## config.mk

```make
export PLATFORM = asap7
export DESIGN_NAME = control_cmd_encoder_flat
export DESIGN_NICKNAME = d
export VERILOG_FILES = /design/src/rtl/control_cmd_encoder_if.sv /design/src/rtl/control_cmd_encoder.sv /design/src/flat_wrapper.sv
export SDC_FILE = /design/constraint.sdc
export NUM_CORES = 1
export LEC_CHECK = 0
export ABC_AREA = 1
export BUFFER_PORTS_ARGS = -buffer_cell BUFx4_ASAP7_75t_R
export CAP_MARGIN = 20
export CELL_PAD_IN_SITES_DETAIL_PLACEMENT = 1
export CELL_PAD_IN_SITES_GLOBAL_PLACEMENT = 2
export CORE_ASPECT_RATIO = 1.5
export CORE_MARGIN = 0.75
export CORE_UTILIZATION = 39
export CORNER = WC
export DETAILED_ROUTE_END_ITERATION = 8
export HOLD_SLACK_MARGIN = 3.0
export PLACE_DENSITY = 0.92
export SYNTH_ARGS = -nofsm -noshare
export SYNTH_HDL_FRONTEND = slang
export SYNTH_SLANG_ARGS = --single-unit
```

## constraint.sdc

```tcl
# times in ps, capacitances in fF
create_clock -name clk -period 600 [get_ports clk]
set_input_delay 120 -clock clk [delete_from_list [all_inputs] [get_ports clk]]
set_output_delay 120 -clock clk [all_outputs]
set_load 5 [all_outputs]
```

## src/rtl/control_cmd_encoder_if.sv

```systemverilog
// Request and byte-stream signals between a command source/consumer and control_cmd_encoder.
// master = command source plus control-unit side, slave = the encoder.
interface control_cmd_encoder_if #(
  parameter int n_blocks             = 32,
  parameter int data_width           = 16,
  parameter int BLOCK_REG_ADDR_WIDTH = 4,
  parameter int BLOCK_INSTR_WIDTH    = 32
);
  localparam int BLOCK_W = (n_blocks > 1) ? $clog2(n_blocks) : 1;

  // Handshakes: a request transfers on the edge where cmd_valid & cmd_ready are both 1.
  // A byte transfers on the edge where next & out_ready are both 1; next is ignored otherwise.
  logic                            cmd_valid;
  logic                            cmd_ready;
  logic [7:0]                      cmd_opcode;
  logic [BLOCK_W-1:0]              cmd_block;
  logic [BLOCK_REG_ADDR_WIDTH-1:0] cmd_reg;
  logic [data_width-1:0]           cmd_data;
  logic [BLOCK_INSTR_WIDTH-1:0]    cmd_instr;
  logic [7:0]                      out_byte;
  logic                            out_ready;
  logic                            next;
  logic                            controller_ready;
  logic                            busy;
  logic                            done;
  logic                            invalid;

  modport master (
    output cmd_valid, cmd_opcode, cmd_block, cmd_reg, cmd_data, cmd_instr,
    output next, controller_ready,
    input  cmd_ready, out_byte, out_ready, busy, done, invalid
  );

  modport slave (
    input  cmd_valid, cmd_opcode, cmd_block, cmd_reg, cmd_data, cmd_instr,
    input  next, controller_ready,
    output cmd_ready, out_byte, out_ready, busy, done, invalid
  );
endinterface

```

## src/rtl/control_cmd_encoder.sv

```systemverilog
// Serializes one control request into cmd/block/reg/data/instr bytes for the control unit.
// Optional feature macro: CMD_ENC_WAIT_IDLE_EN (gate acceptance on controller_ready).
module control_cmd_encoder #(
  parameter int n_blocks             = 32,
  parameter int data_width           = 16,
  parameter int BLOCK_REG_ADDR_WIDTH = 4,
  parameter int BLOCK_INSTR_WIDTH    = 32
) (
  input  logic                  clk,
  input  logic                  reset,
  control_cmd_encoder_if.slave  bus,
  output logic [2:0]            state_dbg
);

  localparam int BLOCK_W     = (n_blocks > 1) ? $clog2(n_blocks) : 1;
  localparam int DATA_BYTES  = data_width / 8;
  localparam int INSTR_BYTES = BLOCK_INSTR_WIDTH / 8;
  localparam int PAY_W       = (data_width > BLOCK_INSTR_WIDTH) ? data_width : BLOCK_INSTR_WIDTH;

  // Command codes with the pipeline-select bit cleared.
  localparam logic [7:0] PIPE_SEL                  = 8'h08;
  localparam logic [7:0] COMMAND_WRITE_BLOCK_INSTR = 8'h01;
  localparam logic [7:0] COMMAND_WRITE_BLOCK_REG   = 8'h02;
  localparam logic [7:0] COMMAND_UPDATE_BLOCK_REG  = 8'h03;
  localparam logic [7:0] COMMAND_ALLOC_SRAM_DELAY  = 8'h04;
  localparam logic [7:0] COMMAND_SET_INPUT_GAIN    = 8'h05;
  localparam logic [7:0] COMMAND_SET_OUTPUT_GAIN   = 8'h06;
  localparam logic [7:0] COMMAND_SWAP_PIPELINES    = 8'h07;
  localparam logic [7:0] COMMAND_RESET_PIPELINE    = 8'h10;

  typedef enum logic [2:0] {
    S_IDLE   = 3'd0,
    S_CMD    = 3'd1,
    S_GAP    = 3'd2,
    S_BLOCK  = 3'd3,
    S_REG    = 3'd4,
    S_DATA   = 3'd5,
    S_INSTR  = 3'd6,
    S_FINISH = 3'd7
  } state_t;

  state_t                          state;
  state_t                          ret_state;
  logic [7:0]                      out_byte_q;
  logic                            out_ready_q;
  logic                            done_q;
  logic                            invalid_q;
  logic [BLOCK_W-1:0]              blk_q;
  logic [BLOCK_REG_ADDR_WIDTH-1:0] reg_q;
  logic [PAY_W-1:0]                pay_sr;
  logic [7:0]                      pay_cnt;
  logic [7:0]                      byte_cnt;
  logic                            has_block;
  logic                            has_reg;
  logic                            pay_instr;

  logic   cmd_ready_c;
  logic   dec_known;
  logic   dec_block;
  logic   dec_reg;
  logic   dec_data;
  logic   dec_instr;
  state_t pay_state;
  state_t follow_state;
  logic   [7:0] follow_byte;
  logic   follow_is_pay;

`ifdef CMD_ENC_WAIT_IDLE_EN
  assign cmd_ready_c = (state == S_IDLE) && bus.controller_ready;
`else
  // FINISH always sits between the last byte and IDLE, which gives the receiver
  // its settling time back to READY before the next command byte.
  assign cmd_ready_c = (state == S_IDLE);
  logic ctrl_ready_unused;
  assign ctrl_ready_unused = bus.controller_ready;
`endif

  always_comb begin
    dec_known = 1'b1;
    dec_block = 1'b0;
    dec_reg   = 1'b0;
    dec_data  = 1'b0;
    dec_instr = 1'b0;
    case (bus.cmd_opcode & ~PIPE_SEL)
      COMMAND_WRITE_BLOCK_INSTR: begin
        dec_block = 1'b1;
        dec_instr = 1'b1;
      end
      COMMAND_WRITE_BLOCK_REG, COMMAND_UPDATE_BLOCK_REG: begin
        dec_block = 1'b1;
        dec_reg   = 1'b1;
        dec_data  = 1'b1;
      end
      COMMAND_ALLOC_SRAM_DELAY, COMMAND_SET_INPUT_GAIN, COMMAND_SET_OUTPUT_GAIN: begin
        dec_data = 1'b1;
      end
      COMMAND_SWAP_PIPELINES, COMMAND_RESET_PIPELINE: begin
        dec_known = 1'b1;
      end
      default: dec_known = 1'b0;
    endcase
  end

  // Which byte follows the one currently presented, in frame order.
  assign pay_state = pay_instr ? S_INSTR : S_DATA;

  always_comb begin
    follow_state = S_FINISH;
    follow_byte  = pay_sr[PAY_W-1 -: 8];
    case (state)
      S_CMD: begin
        if (has_block) begin
          follow_state = S_BLOCK;
          follow_byte  = 8'(blk_q);
        end else if (pay_cnt != 8'd0) begin
          follow_state = pay_state;
        end
      end
      S_BLOCK: begin
        if (has_reg) begin
          follow_state = S_REG;
          follow_byte  = 8'(reg_q);
        end else if (pay_cnt != 8'd0) begin
          follow_state = pay_state;
        end
      end
      S_REG: begin
        if (pay_cnt != 8'd0) follow_state = pay_state;
      end
      S_DATA, S_INSTR: begin
        if (byte_cnt != pay_cnt - 8'd1) follow_state = state;
      end
      default: follow_state = S_FINISH;
    endcase
  end

  assign follow_is_pay = (follow_state == S_DATA) || (follow_state == S_INSTR);

  always_ff @(posedge clk or posedge reset) begin
    if (reset) begin
      state       <= S_IDLE;
      ret_state   <= S_IDLE;
      out_byte_q  <= 8'd0;
      out_ready_q <= 1'b0;
      done_q      <= 1'b0;
      invalid_q   <= 1'b0;
      blk_q       <= '0;
      reg_q       <= '0;
      pay_sr      <= '0;
      pay_cnt     <= 8'd0;
      byte_cnt    <= 8'd0;
      has_block   <= 1'b0;
      has_reg     <= 1'b0;
      pay_instr   <= 1'b0;
    end else begin
      done_q    <= 1'b0;
      invalid_q <= 1'b0;
      case (state)
        S_IDLE: begin
          if (bus.cmd_valid && cmd_ready_c) begin
            if (dec_known) begin
              state       <= S_CMD;
              out_byte_q  <= bus.cmd_opcode;
              out_ready_q <= 1'b1;
              blk_q       <= bus.cmd_block;
              reg_q       <= bus.cmd_reg;
              has_block   <= dec_block;
              has_reg     <= dec_reg;
              pay_instr   <= dec_instr;
              byte_cnt    <= 8'd0;
              // Payloads are left-aligned so the MSB byte always sits at the top.
              if (dec_instr) begin
                pay_sr  <= PAY_W'(bus.cmd_instr) << (PAY_W - BLOCK_INSTR_WIDTH);
                pay_cnt <= 8'(INSTR_BYTES);
              end else if (dec_data) begin
                pay_sr  <= PAY_W'(bus.cmd_data) << (PAY_W - data_width);
                pay_cnt <= 8'(DATA_BYTES);
              end else begin
                pay_sr  <= '0;
                pay_cnt <= 8'd0;
              end
            end else begin
              invalid_q <= 1'b1;
            end
          end
        end
        S_GAP: begin
          state       <= ret_state;
          out_ready_q <= 1'b1;
        end
        S_FINISH: begin
          state <= S_IDLE;
        end
        default: begin
          if (bus.next && out_ready_q) begin
            out_ready_q <= 1'b0;
            if (follow_state == S_FINISH) begin
              state  <= S_FINISH;
              done_q <= 1'b1;
            end else begin
              state      <= S_GAP;
              ret_state  <= follow_state;
              out_byte_q <= follow_byte;
              if (follow_is_pay) begin
                pay_sr   <= pay_sr << 8;
                byte_cnt <= (state == follow_state) ? byte_cnt + 8'd1 : 8'd0;
              end
            end
          end
        end
      endcase
    end
  end

  assign bus.cmd_ready = cmd_ready_c;
  assign bus.out_byte  = out_byte_q;
  assign bus.out_ready = out_ready_q;
  assign bus.busy      = (state != S_IDLE);
  assign bus.done      = done_q;
  assign bus.invalid   = invalid_q;
  assign state_dbg     = state;

endmodule

```

## src/flat_wrapper.sv

```systemverilog
// flat-port wrapper written by rule: the top's interface ports become plain ports
module control_cmd_encoder_flat 
#(
  parameter int n_blocks             = 32,
  parameter int data_width           = 16,
  parameter int BLOCK_REG_ADDR_WIDTH = 4,
  parameter int BLOCK_INSTR_WIDTH    = 32
)
  (clk, reset, state_dbg, bus_cmd_valid, bus_cmd_opcode, bus_cmd_block, bus_cmd_reg, bus_cmd_data, bus_cmd_instr, bus_next, bus_controller_ready, bus_cmd_ready, bus_out_byte, bus_out_ready, bus_busy, bus_done, bus_invalid);
  control_cmd_encoder_if #(.n_blocks(n_blocks), .data_width(data_width), .BLOCK_REG_ADDR_WIDTH(BLOCK_REG_ADDR_WIDTH), .BLOCK_INSTR_WIDTH(BLOCK_INSTR_WIDTH)) bus_i ();
  input  logic clk;
  input  logic reset;
  output logic [2:0] state_dbg;
  input wire logic [$bits(bus_i.cmd_valid)-1:0] bus_cmd_valid;
  input wire logic [$bits(bus_i.cmd_opcode)-1:0] bus_cmd_opcode;
  input wire logic [$bits(bus_i.cmd_block)-1:0] bus_cmd_block;
  input wire logic [$bits(bus_i.cmd_reg)-1:0] bus_cmd_reg;
  input wire logic [$bits(bus_i.cmd_data)-1:0] bus_cmd_data;
  input wire logic [$bits(bus_i.cmd_instr)-1:0] bus_cmd_instr;
  input wire logic [$bits(bus_i.next)-1:0] bus_next;
  input wire logic [$bits(bus_i.controller_ready)-1:0] bus_controller_ready;
  output wire logic [$bits(bus_i.cmd_ready)-1:0] bus_cmd_ready;
  output wire logic [$bits(bus_i.out_byte)-1:0] bus_out_byte;
  output wire logic [$bits(bus_i.out_ready)-1:0] bus_out_ready;
  output wire logic [$bits(bus_i.busy)-1:0] bus_busy;
  output wire logic [$bits(bus_i.done)-1:0] bus_done;
  output wire logic [$bits(bus_i.invalid)-1:0] bus_invalid;
  assign bus_i.cmd_valid = bus_cmd_valid;
  assign bus_i.cmd_opcode = bus_cmd_opcode;
  assign bus_i.cmd_block = bus_cmd_block;
  assign bus_i.cmd_reg = bus_cmd_reg;
  assign bus_i.cmd_data = bus_cmd_data;
  assign bus_i.cmd_instr = bus_cmd_instr;
  assign bus_i.next = bus_next;
  assign bus_i.controller_ready = bus_controller_ready;
  assign bus_cmd_ready = bus_i.cmd_ready;
  assign bus_out_byte = bus_i.out_byte;
  assign bus_out_ready = bus_i.out_ready;
  assign bus_busy = bus_i.busy;
  assign bus_done = bus_i.done;
  assign bus_invalid = bus_i.invalid;
  control_cmd_encoder #(.n_blocks(n_blocks), .data_width(data_width), .BLOCK_REG_ADDR_WIDTH(BLOCK_REG_ADDR_WIDTH), .BLOCK_INSTR_WIDTH(BLOCK_INSTR_WIDTH)) u_core (.clk(clk), .reset(reset), .bus(bus_i), .state_dbg(state_dbg));
endmodule
```

[Word level (Yosys, flattened, before mapping)]
Index checks and enable logic that the tools add are counted.
Storage, ports and cells
  latch bits: 0
  memories: 0
  logic and storage cells: 117
  register bits: 77
  input bits: 70
  output and inout port bits: 16
  memory bits (writable): 0
  memory bits (read-only): 0
Operators by class
  $add $sub $neg: 2
  muxes and demuxes: 51
  reduce and logical (&&, ||, !) cells: 23
  bitwise operators: 4
  divide/modulo/power cells: 0
  multiply operators: 0
  eq/ne operators: 23
  $lt $le $gt $ge: 0
  shift operators: 0
Operators with widths (number)
  2-to-1 mux 32 bit: 7
  2-to-1 mux 8 bit: 13
  case mux 32 bit (2 select lines): 1
  case mux 8 bit (2 select lines): 3
  equality test 7 x 3 -> 1 bit, second input constant: 4
  2-to-1 mux 3 bit: 8
  equality test 3 bit, second input constant: 7
  equality test 7 x 2 -> 1 bit, second input constant: 2
  2-to-1 mux 1 bit: 14
  case mux 3 bit (4 select lines): 1
  case mux 3 bit (3 select lines): 1
  AND reduction 3 bit: 3
  adder 8 x 1 -> 8 bit, second input constant: 1
  != test 8 bit: 1
  nonzero test 8 bit: 1
  OR reduction 8 bit: 1
  subtractor 8 x 1 -> 8 bit, second input constant: 1
  equality test 7 x 1 -> 1 bit, second input constant: 1
  equality test 7 x 4 -> 1 bit, second input constant: 1
  equality test 3 x 2 -> 1 bit, second input constant: 2
  AND reduction 6 bit: 1
  nonzero test 3 bit: 2
  OR reduction 2 bit: 3
  OR reduction 3 bit: 2
  other kinds (15): 22

[Depth between registers and ports, before layout]
Gate-level depths: netlist of the first run.
  depth after elaboration: 10
  gate-level depth with buffers: 14
  mapped depth without buffers: 12

[Worst setup path before layout of the first run]
Ideal clock, no wire load.
  kind: register to register
  start point: register u_core.state[0], in the netlist u_core.state_dbg[0]
  end point: register u_core.byte_cnt[2]
  stages on the path, launching flop included: 14
  data required time: 563.1 ps
  setup time: 36.9 ps
  path buffers: 3
  setup slack: 84.2 ps
  period minus slack after synthesis: 515.8 ps
  arrival: 478.9 ps
  cells stage by stage: DFFASRHQNx1 > BUFx12f > INVx11 > NAND2x2 > OR3x1 > BUFx6f > NAND2x2 > AOI21x1 > OAI21x1 > NAND2x2 > AOI21x1 > BUFx6f > OAI21x1 > OAI21x1
Between the ends
  word-level cells in the longest chain between the ends: 9
  elaborated cells on any way between the ends: 30
  classes of those cells: 14 x eq/ne; 7 x mux; 1 x bitwise; 8 x reduce/logical
Ends and longest elaborated chain
  start: declaration: RTL line control_cmd_encoder.sv:42  | state_t state;
  start signal: assignment: RTL line control_cmd_encoder.sv:188  | state <= ret_state;
  equality test 3 bit: RTL line control_cmd_encoder.sv:110  | case (state)
  OR reduction 2 bit: RTL line control_cmd_encoder.sv:110
  case mux 3 bit (4 select lines): RTL line control_cmd_encoder.sv:110
  equality test 3 bit: RTL line control_cmd_encoder.sv:206  | byte_cnt <= (state == follow_state) ? byte_cnt + 8'd1 : 8'd0;
  2-to-1 mux 8 bit: RTL line control_cmd_encoder.sv:206
  2-to-1 mux 8 bit: RTL line control_cmd_encoder.sv:204  | if (follow_is_pay) begin
  2-to-1 mux 8 bit: RTL line control_cmd_encoder.sv:197  | if (follow_state == S_FINISH) begin
  2-to-1 mux 8 bit: RTL line control_cmd_encoder.sv:195  | if (bus.next && out_ready_q) begin
  case mux 8 bit (2 select lines): RTL line control_cmd_encoder.sv:158  | case (state)
  end signal: assignment: RTL line control_cmd_encoder.sv:206
  end: declaration: RTL line control_cmd_encoder.sv:52  | logic [7:0] byte_cnt;
Parallel ways exist; a longest one is shown, timed or not. The select of a mux whose other input is x is not followed.
A chain may end at the register's enable or synchronous reset.

[Worst setup path in the final report of the first run]
  start point: register u_core.state[0], in the netlist u_core.state_dbg[0]
  end point: register u_core.byte_cnt[1]
Same word-level chain as after synthesis.

==> impl_metrics.json, run 1 <==
{
  "fin_nets": 764,
  "final_cell_mix": "OAI21x1, BUFx4, INVx1, DFFASRHQNx1, TIEHIx1",
  "clock_power_share_pct": 10.9,
  "worst_clock_skew_ps": 6.561,
  "crit_required_ps": 659,
  "yosys.area_share.simple_pct": 22.01,
  "synth_warnings": 1,
  "first_iter_violations": 92,
  "critPathMaxStageDelay_ps": 86,
  "largest-register": "u_core.pay_sr",
  "synth_comb_area_leader": "compound AO/OA/AOI/OAI gates",
  "cts.clk_slew.worst_paths_ps": 39,
  "dp_hpwl_um": 1199,
  "largest_register_ffs": 32,
  "io_pins": 86,
  "globalRouteTotalUtil_pct": 8.379,
  "synth.avg_cell_area_um2": 0.1384,
  "clock_latency_ps": 93,
  "synth_seq_area_share_pct": 35.70,
  "synthAdderAreaFrac_pct": 0,
  "nFillCells": 1266,
  "setup_viol": 0,
  "drv_slew": 0,
  "peakVddDrop_uv": 4888,
  "h-tree-depth": 3,
  "worst_pin_slew_ps": 171.9,
  "wl_um": 1549,
  "synth_xor_xnor_area_share_pct": 1.726,
  "slew_headroom_pct": 46.28,
  "switching_share_pct": 55.11,
  "internal_power_mw": 0.2857,
  "path_delay_family": "simple AND/OR/NAND/NOR gates",
  "synth-compound-area-share_pct": 28.27,
  "syn_area_um2": 74.33,
  "ys_types": 36,
  "antenna_left": 0,
  "routed_via_density": 6.267,
  "crit_type": "register to register",
  "grt_max_degree": 37,
  "final_cell_count_no_fill": 823,
  "synth_top_flop_cell": "DFFASRHQNx1",
  "area_delta_synth_final_pct": 18.75,
  "synthCells": 537,
  "gp_congestion": 0.5444,
  "cp_cell_sequence": "BUFx3, NOR2x2, AND2x4, NOR2x2, INVx3, NOR2x2, OAI21x1, AOI21x1, NOR2x1, OAI21x1, NAND2x2, BUFx5, OAI21x1",
  "power.net_switching_mw": 0.3518,
  "cts_tree": "built",
  "worstPathArrival_ps": 638,
  "clock.fmax_mhz": 1729,
  "p_seq_share_pct": 20.7,
  "yosys.area.top_type": "DFFASRHQNx1",
  "worstPathMaxFanout": 25,
  "grt_remaining_overflow": 0,
  "dieWidth_um": 12.77,
  "start_util_pct": 39.53,
  "status": "complete, no violations",
  "min_period_over_period_pct": 96.41,
  "ys_ff_latch": 70,
  "drc": 0,
  "num_vias": 5158,
  "wl_per_cell_um": 1.882,
  "hold_viol_final": 0,
  "netlist.area_leader.share_pct": 35.70,
  "p_leak_nw": 908.3,
  "final_util_pct": 46.94,
  "start_kind": "register",
  "clock-root-buffer": "BUFx4",
  "placementRows": 62,
  "grt_pass1_wl_um": 2552,
  "critPathBufInv": 3,
  "fp.coreArea_um2": 188.0,
  "pwr_density_cell_nw_per_um2": 7233,
  "holdCritPathClass": "input port to register",
  "grt_pass1_vias": 5322,
  "cts_buffers": 9,
  "cp_slowest_cell": "DFFASRHQNx1",
  "die-height_um": 18.41,
  "worst_slack_ps": 21.51,
  "rsz0062_at_grt": "no",
  "tns_ps": 0,
  "fin_crit_ps": 578.5,
  "cts_buffer_depth": 2,
  "layout_commonest_cell": "OAI21x1",
  "yosys-top-cells-area": "DFFASRHQNx1, OAI21x1, NOR2x1, NAND2x1, INVx1",
  "pre_cts_ws_ps": 21.37,
  "dp.cells": 806,
  "cap_violations": 0,
  "port_buffers": 84,
  "synthArstFlopShare_pct": 100.0,
  "dieArea_um2": 235.1,
  "diodes": 0,
  "cts_num_sinks": 70,
  "first_pass_iters": 4,
  "drive_gt1_share_pct": 25.61,
  "endpoint_kind": "register",
  "pwr-share-comb_pct": 68.4
}
==> layout make-up <==
| class | instances | area [um^2] | share of cell area [%] |
|---|---|---|---|
| multi-input combinational | 353 | 38.71 | 43.86 |
| sequential | 70 | 26.54 | 30.06 |
| timing repair buffer | 109 | 10.82 | 12.26 |
| inverter | 81 | 3.966 | 4.493 |
| tap | 124 | 3.616 | 4.096 |
| tie | 70 | 3.062 | 3.469 |
| clock buffer | 10 | 0.9914 | 1.123 |
| clock inverter | 6 | 0.5686 | 0.6442 |
==> per-stage QoR <==
stage | power (mW) | hold slack [ps] | cell area, um^2
global placement | 0.5656 | 83.66 | 86.52
finish | 0.6384 | 62.89 | 88.27
global route | 0.6668 | 56.51 | 88.27
floorplan | 0.5609 | 79.32 | 77.35
CTS | 0.6424 | 60.04 | 88.21
detailed placement | 0.5704 | 85.13 | 86.52
==> kinds of logic (layout without fill, tap and decap cells) <==
group | Yosys count | after routing
flip-flops | 70 | 70
AND/OR/NAND/NOR | 166 | 166
AO/OA/AOI/OAI | 179 | 179
XOR/XNOR | 8 | 8
buffers and inverters | 113 | 206
other | 1 | 70
==> worst paths after layout <==
check,startpoint,to,slack [ps],depth (start not counted)
max in group asynchronous,reset,u_core.pay_sr[6]$_DFFE_PP0P_,360,3
worst max-delay path,u_core.state_dbg[0]$_DFFE_PP0P_,u_core.byte_cnt[1]$_DFFE_PP0P_,22,13
worst min-delay path,bus_cmd_reg[1],u_core.reg_q[1]$_DFFE_PP0P_,63,2
min in group asynchronous,reset,u_core.pay_sr[1]$_DFFE_PP0P_,74,2
worst min register to register,u_core.ret_state[2]$_DFFE_PP0P_,u_core.ret_state[2]$_DFFE_PP0P_,87,1
worst max register to register,u_core.state_dbg[0]$_DFFE_PP0P_,u_core.byte_cnt[1]$_DFFE_PP0P_,22,13
==> routing by layer <==
layer	global-route usage, %	wire (um)
M2	17.09	564
M7	0	0
M4	1.718	82
M5	2.284	37
M6	0	0
M3	19.27	865
==> Yosys cell counts, types with 2 or more instances <==
cell type    count
AND3x1          25
BUFx4f           3
DFFASRHQNx1     70
BUFx6f           9
NOR2x1          52
OA22x2           3
AOI22x1         14
INVx1           74
XOR2x2           8
NOR2x2           4
AND2x2           8
AOI21x1         18
NAND3x1         10
INVx2            3
NAND2x2          6
AO21x1          18
OA21x2          10
INVx3            2
OAI21x1         96
BUFx12f         11
NAND2x1         51
OR3x1            2
BUFx2            9
NOR3x1           2
AND2x4           2
AO22x1          17
==> timing repair <==
item	4_1_cts	5_1_grt
setup buffers	1	0
gates resized for setup	2	1
endpoints found under the setup margin	2	2
hold buffers	0	0
==> worst register-to-register path, stage by stage (launching register included) <==
cell	delay [ps]
DFFASRHQNx1	86
BUFx3	56
NOR2x2	44
AND2x4	41
NOR2x2	32
INVx3	26
NOR2x2	20
OAI21x1	19
AOI21x1	31
NOR2x1	32
OAI21x1	32
NAND2x2	19
BUFx5	68
OAI21x1	41
==> power by group through the flow <==
stage          logic [mW]  registers, mW  clock network, mW
3_3_place_gp        0.429          0.136                  0
6_report            0.437          0.132             0.0697
5_1_grt             0.458          0.134             0.0750
2_1_floorplan       0.429          0.132                  0
3_5_place_dp        0.434          0.137                  0
4_1_cts             0.439          0.132             0.0712
Note: power is estimated with default switching activity, not from simulation.
==> run 2, diff against run 1 <==
ABC_AREA = not set   (was 1)
CORE_UTILIZATION = 38   (was 39)
CTS_CLUSTER_SIZE = 8   (was not set)
PLACE_DENSITY = 0.91   (was 0.92)
==> impl_metrics.json, run 2 <==
{
  "gp_congestion": 0.5457,
  "h-tree-depth": 3,
  "yosys-top-cells-area": "DFFASRHQNx1, OA21x2, AOI22x1, OA211x2, INVx1",
  "r2r_cells": 8,
  "antenna_left": 0,
  "dieWidth_um": 11.70,
  "placementRows": 56,
  "worst_clock_skew_ps": 6.174,
  "synth_most_common_cell": "DFFASRHQNx1",
  "startpoint": "u_core.state_dbg[0]$_DFFE_PP0P_",
  "grt_remaining_overflow": 0,
  "globalRouteTotalUtil_pct": 8.155,
  "holdCritPathClass": "input port to register",
  "final_cell_mix": "BUFx4, DFFASRHQNx1, TIEHIx1, INVx1, OA21x2",
  "fin_hold_ws_ps": 66.60,
  "regArea_um2": 26.54,
  "totalPowerFinal_mw": 0.6730,
  "fin_area_um2": 76.20,
  "p_seq_share_pct": 28.7,
  "ys_ff_latch": 70,
  "setup_viol": 0,
  "cts_buffers": 9,
  "grt_max_degree": 52,
  "clock.fmax_mhz": 1730,
  "area_delta_synth_final_pct": 28.53,
  "first_pass_iters": 3,
  "worst_pin_slew_ps": 239.6,
  "min_period_over_period_pct": 96.36,
  "clock-root-buffer": "BUFx4",
  "crit_path_end": "bus_cmd_ready",
  "largest-register": "u_core.pay_sr",
  "p_leak_nw": 747.7,
  "synth_seq_area_share_pct": 44.76,
  "multi_input_area_um2": 27.51,
  "synth_top_flop_cell": "DFFASRHQNx1",
  "internal_power_mw": 0.3934,
  "netlist.area_leader.share_pct": 44.76,
  "drv_slew": 0,
  "diodes": 0,
  "io_pins": 86,
  "dpl-instance-area_um2": 73.72,
  "yosys.area.top_type": "DFFASRHQNx1",
  "wl_um": 1255,
  "start_kind": "register",
  "worst_r2r_endpoint": "u_core.byte_cnt[2]$_DFFE_PP0P_",
  "ys_types": 39,
  "peakVddDrop_uv": 3958,
  "port_buffers": 84,
  "worstPathMaxFanout": 24,
  "layout_commonest_cell": "BUFx4",
  "synth_warnings": 1,
  "pwr-share-comb_pct": 60.7,
  "tns_ps": 0,
  "first_iter_violations": 146,
  "pwr_density_cell_nw_per_um2": 8833,
  "crit_type": "register to output port",
  "dp_hpwl_um": 969.8,
  "crit_required_ps": 480,
  "clock_power_share_pct": 10.6,
  "drive_gt1_share_pct": 38.57,
  "syn_area_um2": 59.28,
  "fin_crit_ps": 578.2,
  "r2r-start": "u_core.pay_cnt[2]$_DFFE_PP0P_",
  "cts.clk_slew.worst_paths_ps": 39,
  "routed_via_density": 6.419,
  "rsz0062_at_grt": "no",
  "endpoint_kind": "output port",
  "slew_headroom_pct": 25.12,
  "worstPathArrival_ps": 458,
  "cts_tree": "built",
  "dieArea_um2": 196.5,
  "fp.coreArea_um2": 153.5,
  "start_util_pct": 38.62,
  "cap_violations": 0,
  "clock_latency_ps": 94,
  "wl_per_cell_um": 1.832,
  "hold_viol_final": 0,
  "cts_num_sinks": 70,
  "synthCells": 403,
  "cts_buffer_depth": 2,
  "largest_register_ffs": 32,
  "die-height_um": 16.80,
  "nFillCells": 1035,
  "switching_share_pct": 41.44,
  "r2r_setup_slack_ps": 24,
  "num_vias": 4397,
  "fin_nets": 638,
  "drc": 0,
  "grt_pass1_wl_um": 2085,
  "status": "complete, no violations",
  "power.net_switching_mw": 0.2789,
  "synth.avg_cell_area_um2": 0.1471,
  "synthArstFlopShare_pct": 100.0,
  "synth_common_cells": "DFFASRHQNx1, INVx1, OA21x2, BUFx2, OA211x2",
  "grt_pass1_vias": 4494
}
run 2: timing repair:
item                                    4_1_cts  5_1_grt
resized for setup                             4        1
endpoints found under the setup margin        2        2
setup buffers                                 1        5
gates cloned                                  0        0
hold buffers                                  0        0
run 2: logic make-up after synthesis:
family	count (synthesis)	synth area share [%]
flip-flops	70	44.76
buffers and inverters	86	8.854
XOR/XNOR	4	1.107
other	1	0.07378
adder cells (fa/ha/maj)	1	0.2213
AO/OA/AOI/OAI	158	32.32
AND/OR/NAND/NOR	83	12.67
run 2: critical path: stages, from the launching register on:
cell	delay (ps)
DFFASRHQNx1	94
BUFx3	50
NAND2x2	25
OR2x2	47
INVx2	26
BUFx4f	54
BUFx4	61
run 2: layer usage:
| layer | global-route usage, % | vias up | wire length [um] |
|---|---|---|---|
| M4 | 2.258 | 41 | 85 |
| M5 | 2.818 | 0 | 41 |
| M1 | - | 1684 | - |
| M6 | 0 | 0 | 0 |
| M2 | 16.71 | 2474 | 448 |
| M3 | 17.83 | 198 | 681 |
| M7 | 0 | - | 0 |
run 2: stage by stage:
step | util [%] | worst slack [ps] | cells
finish | 49.64 | 21.84 | 685
global route | 49.64 | 0.3847 | 685
floorplan | - | 19.87 | 472
global placement | 48.02 | 25.77 | 663
detailed placement | 48.02 | 17.77 | 663
CTS | 49.34 | 4.357 | 680
run 2: power by group through the flow:
stage               sequential [mW]  clock (mW)  combinational (mW)
floorplan                     0.191           0               0.344
global placement              0.197           0               0.395
detailed placement            0.198           0               0.400
CTS                           0.195      0.0732               0.404
global route                  0.196      0.0767               0.430
finish                        0.193      0.0717               0.408
run 2: worst min path at each step:
stage,from,end,slack [ps],cells after the start
2_1_floorplan,u_core.bus.out_byte[4]$_DFFE_PP0P_,u_core.bus.out_byte[4]$_DFFE_PP0P_,79,1
3_3_place_gp,u_core.pay_sr[20]$_DFFE_PP0P_,u_core.pay_sr[20]$_DFFE_PP0P_,82,1
3_5_place_dp,u_core.pay_sr[20]$_DFFE_PP0P_,u_core.pay_sr[20]$_DFFE_PP0P_,83,1
4_1_cts,bus_cmd_block[3],u_core.blk_q[3]$_DFFE_PP0P_,63,2
5_1_grt,bus_cmd_block[3],u_core.blk_q[3]$_DFFE_PP0P_,60,2
6_report,bus_cmd_block[3],u_core.blk_q[3]$_DFFE_PP0P_,67,2
run 2: cell type report:
type / count / share of cell area (%)
inverters: 56 / 3.425
clock buffers: 9 / 1.206
flip-flops and latches: 70 / 34.83
repair buffers: 115 / 14.93
tie cells: 70 / 4.018
clock inverters: 7 / 1.206
multi-input cells: 246 / 36.11
well taps: 112 / 4.286
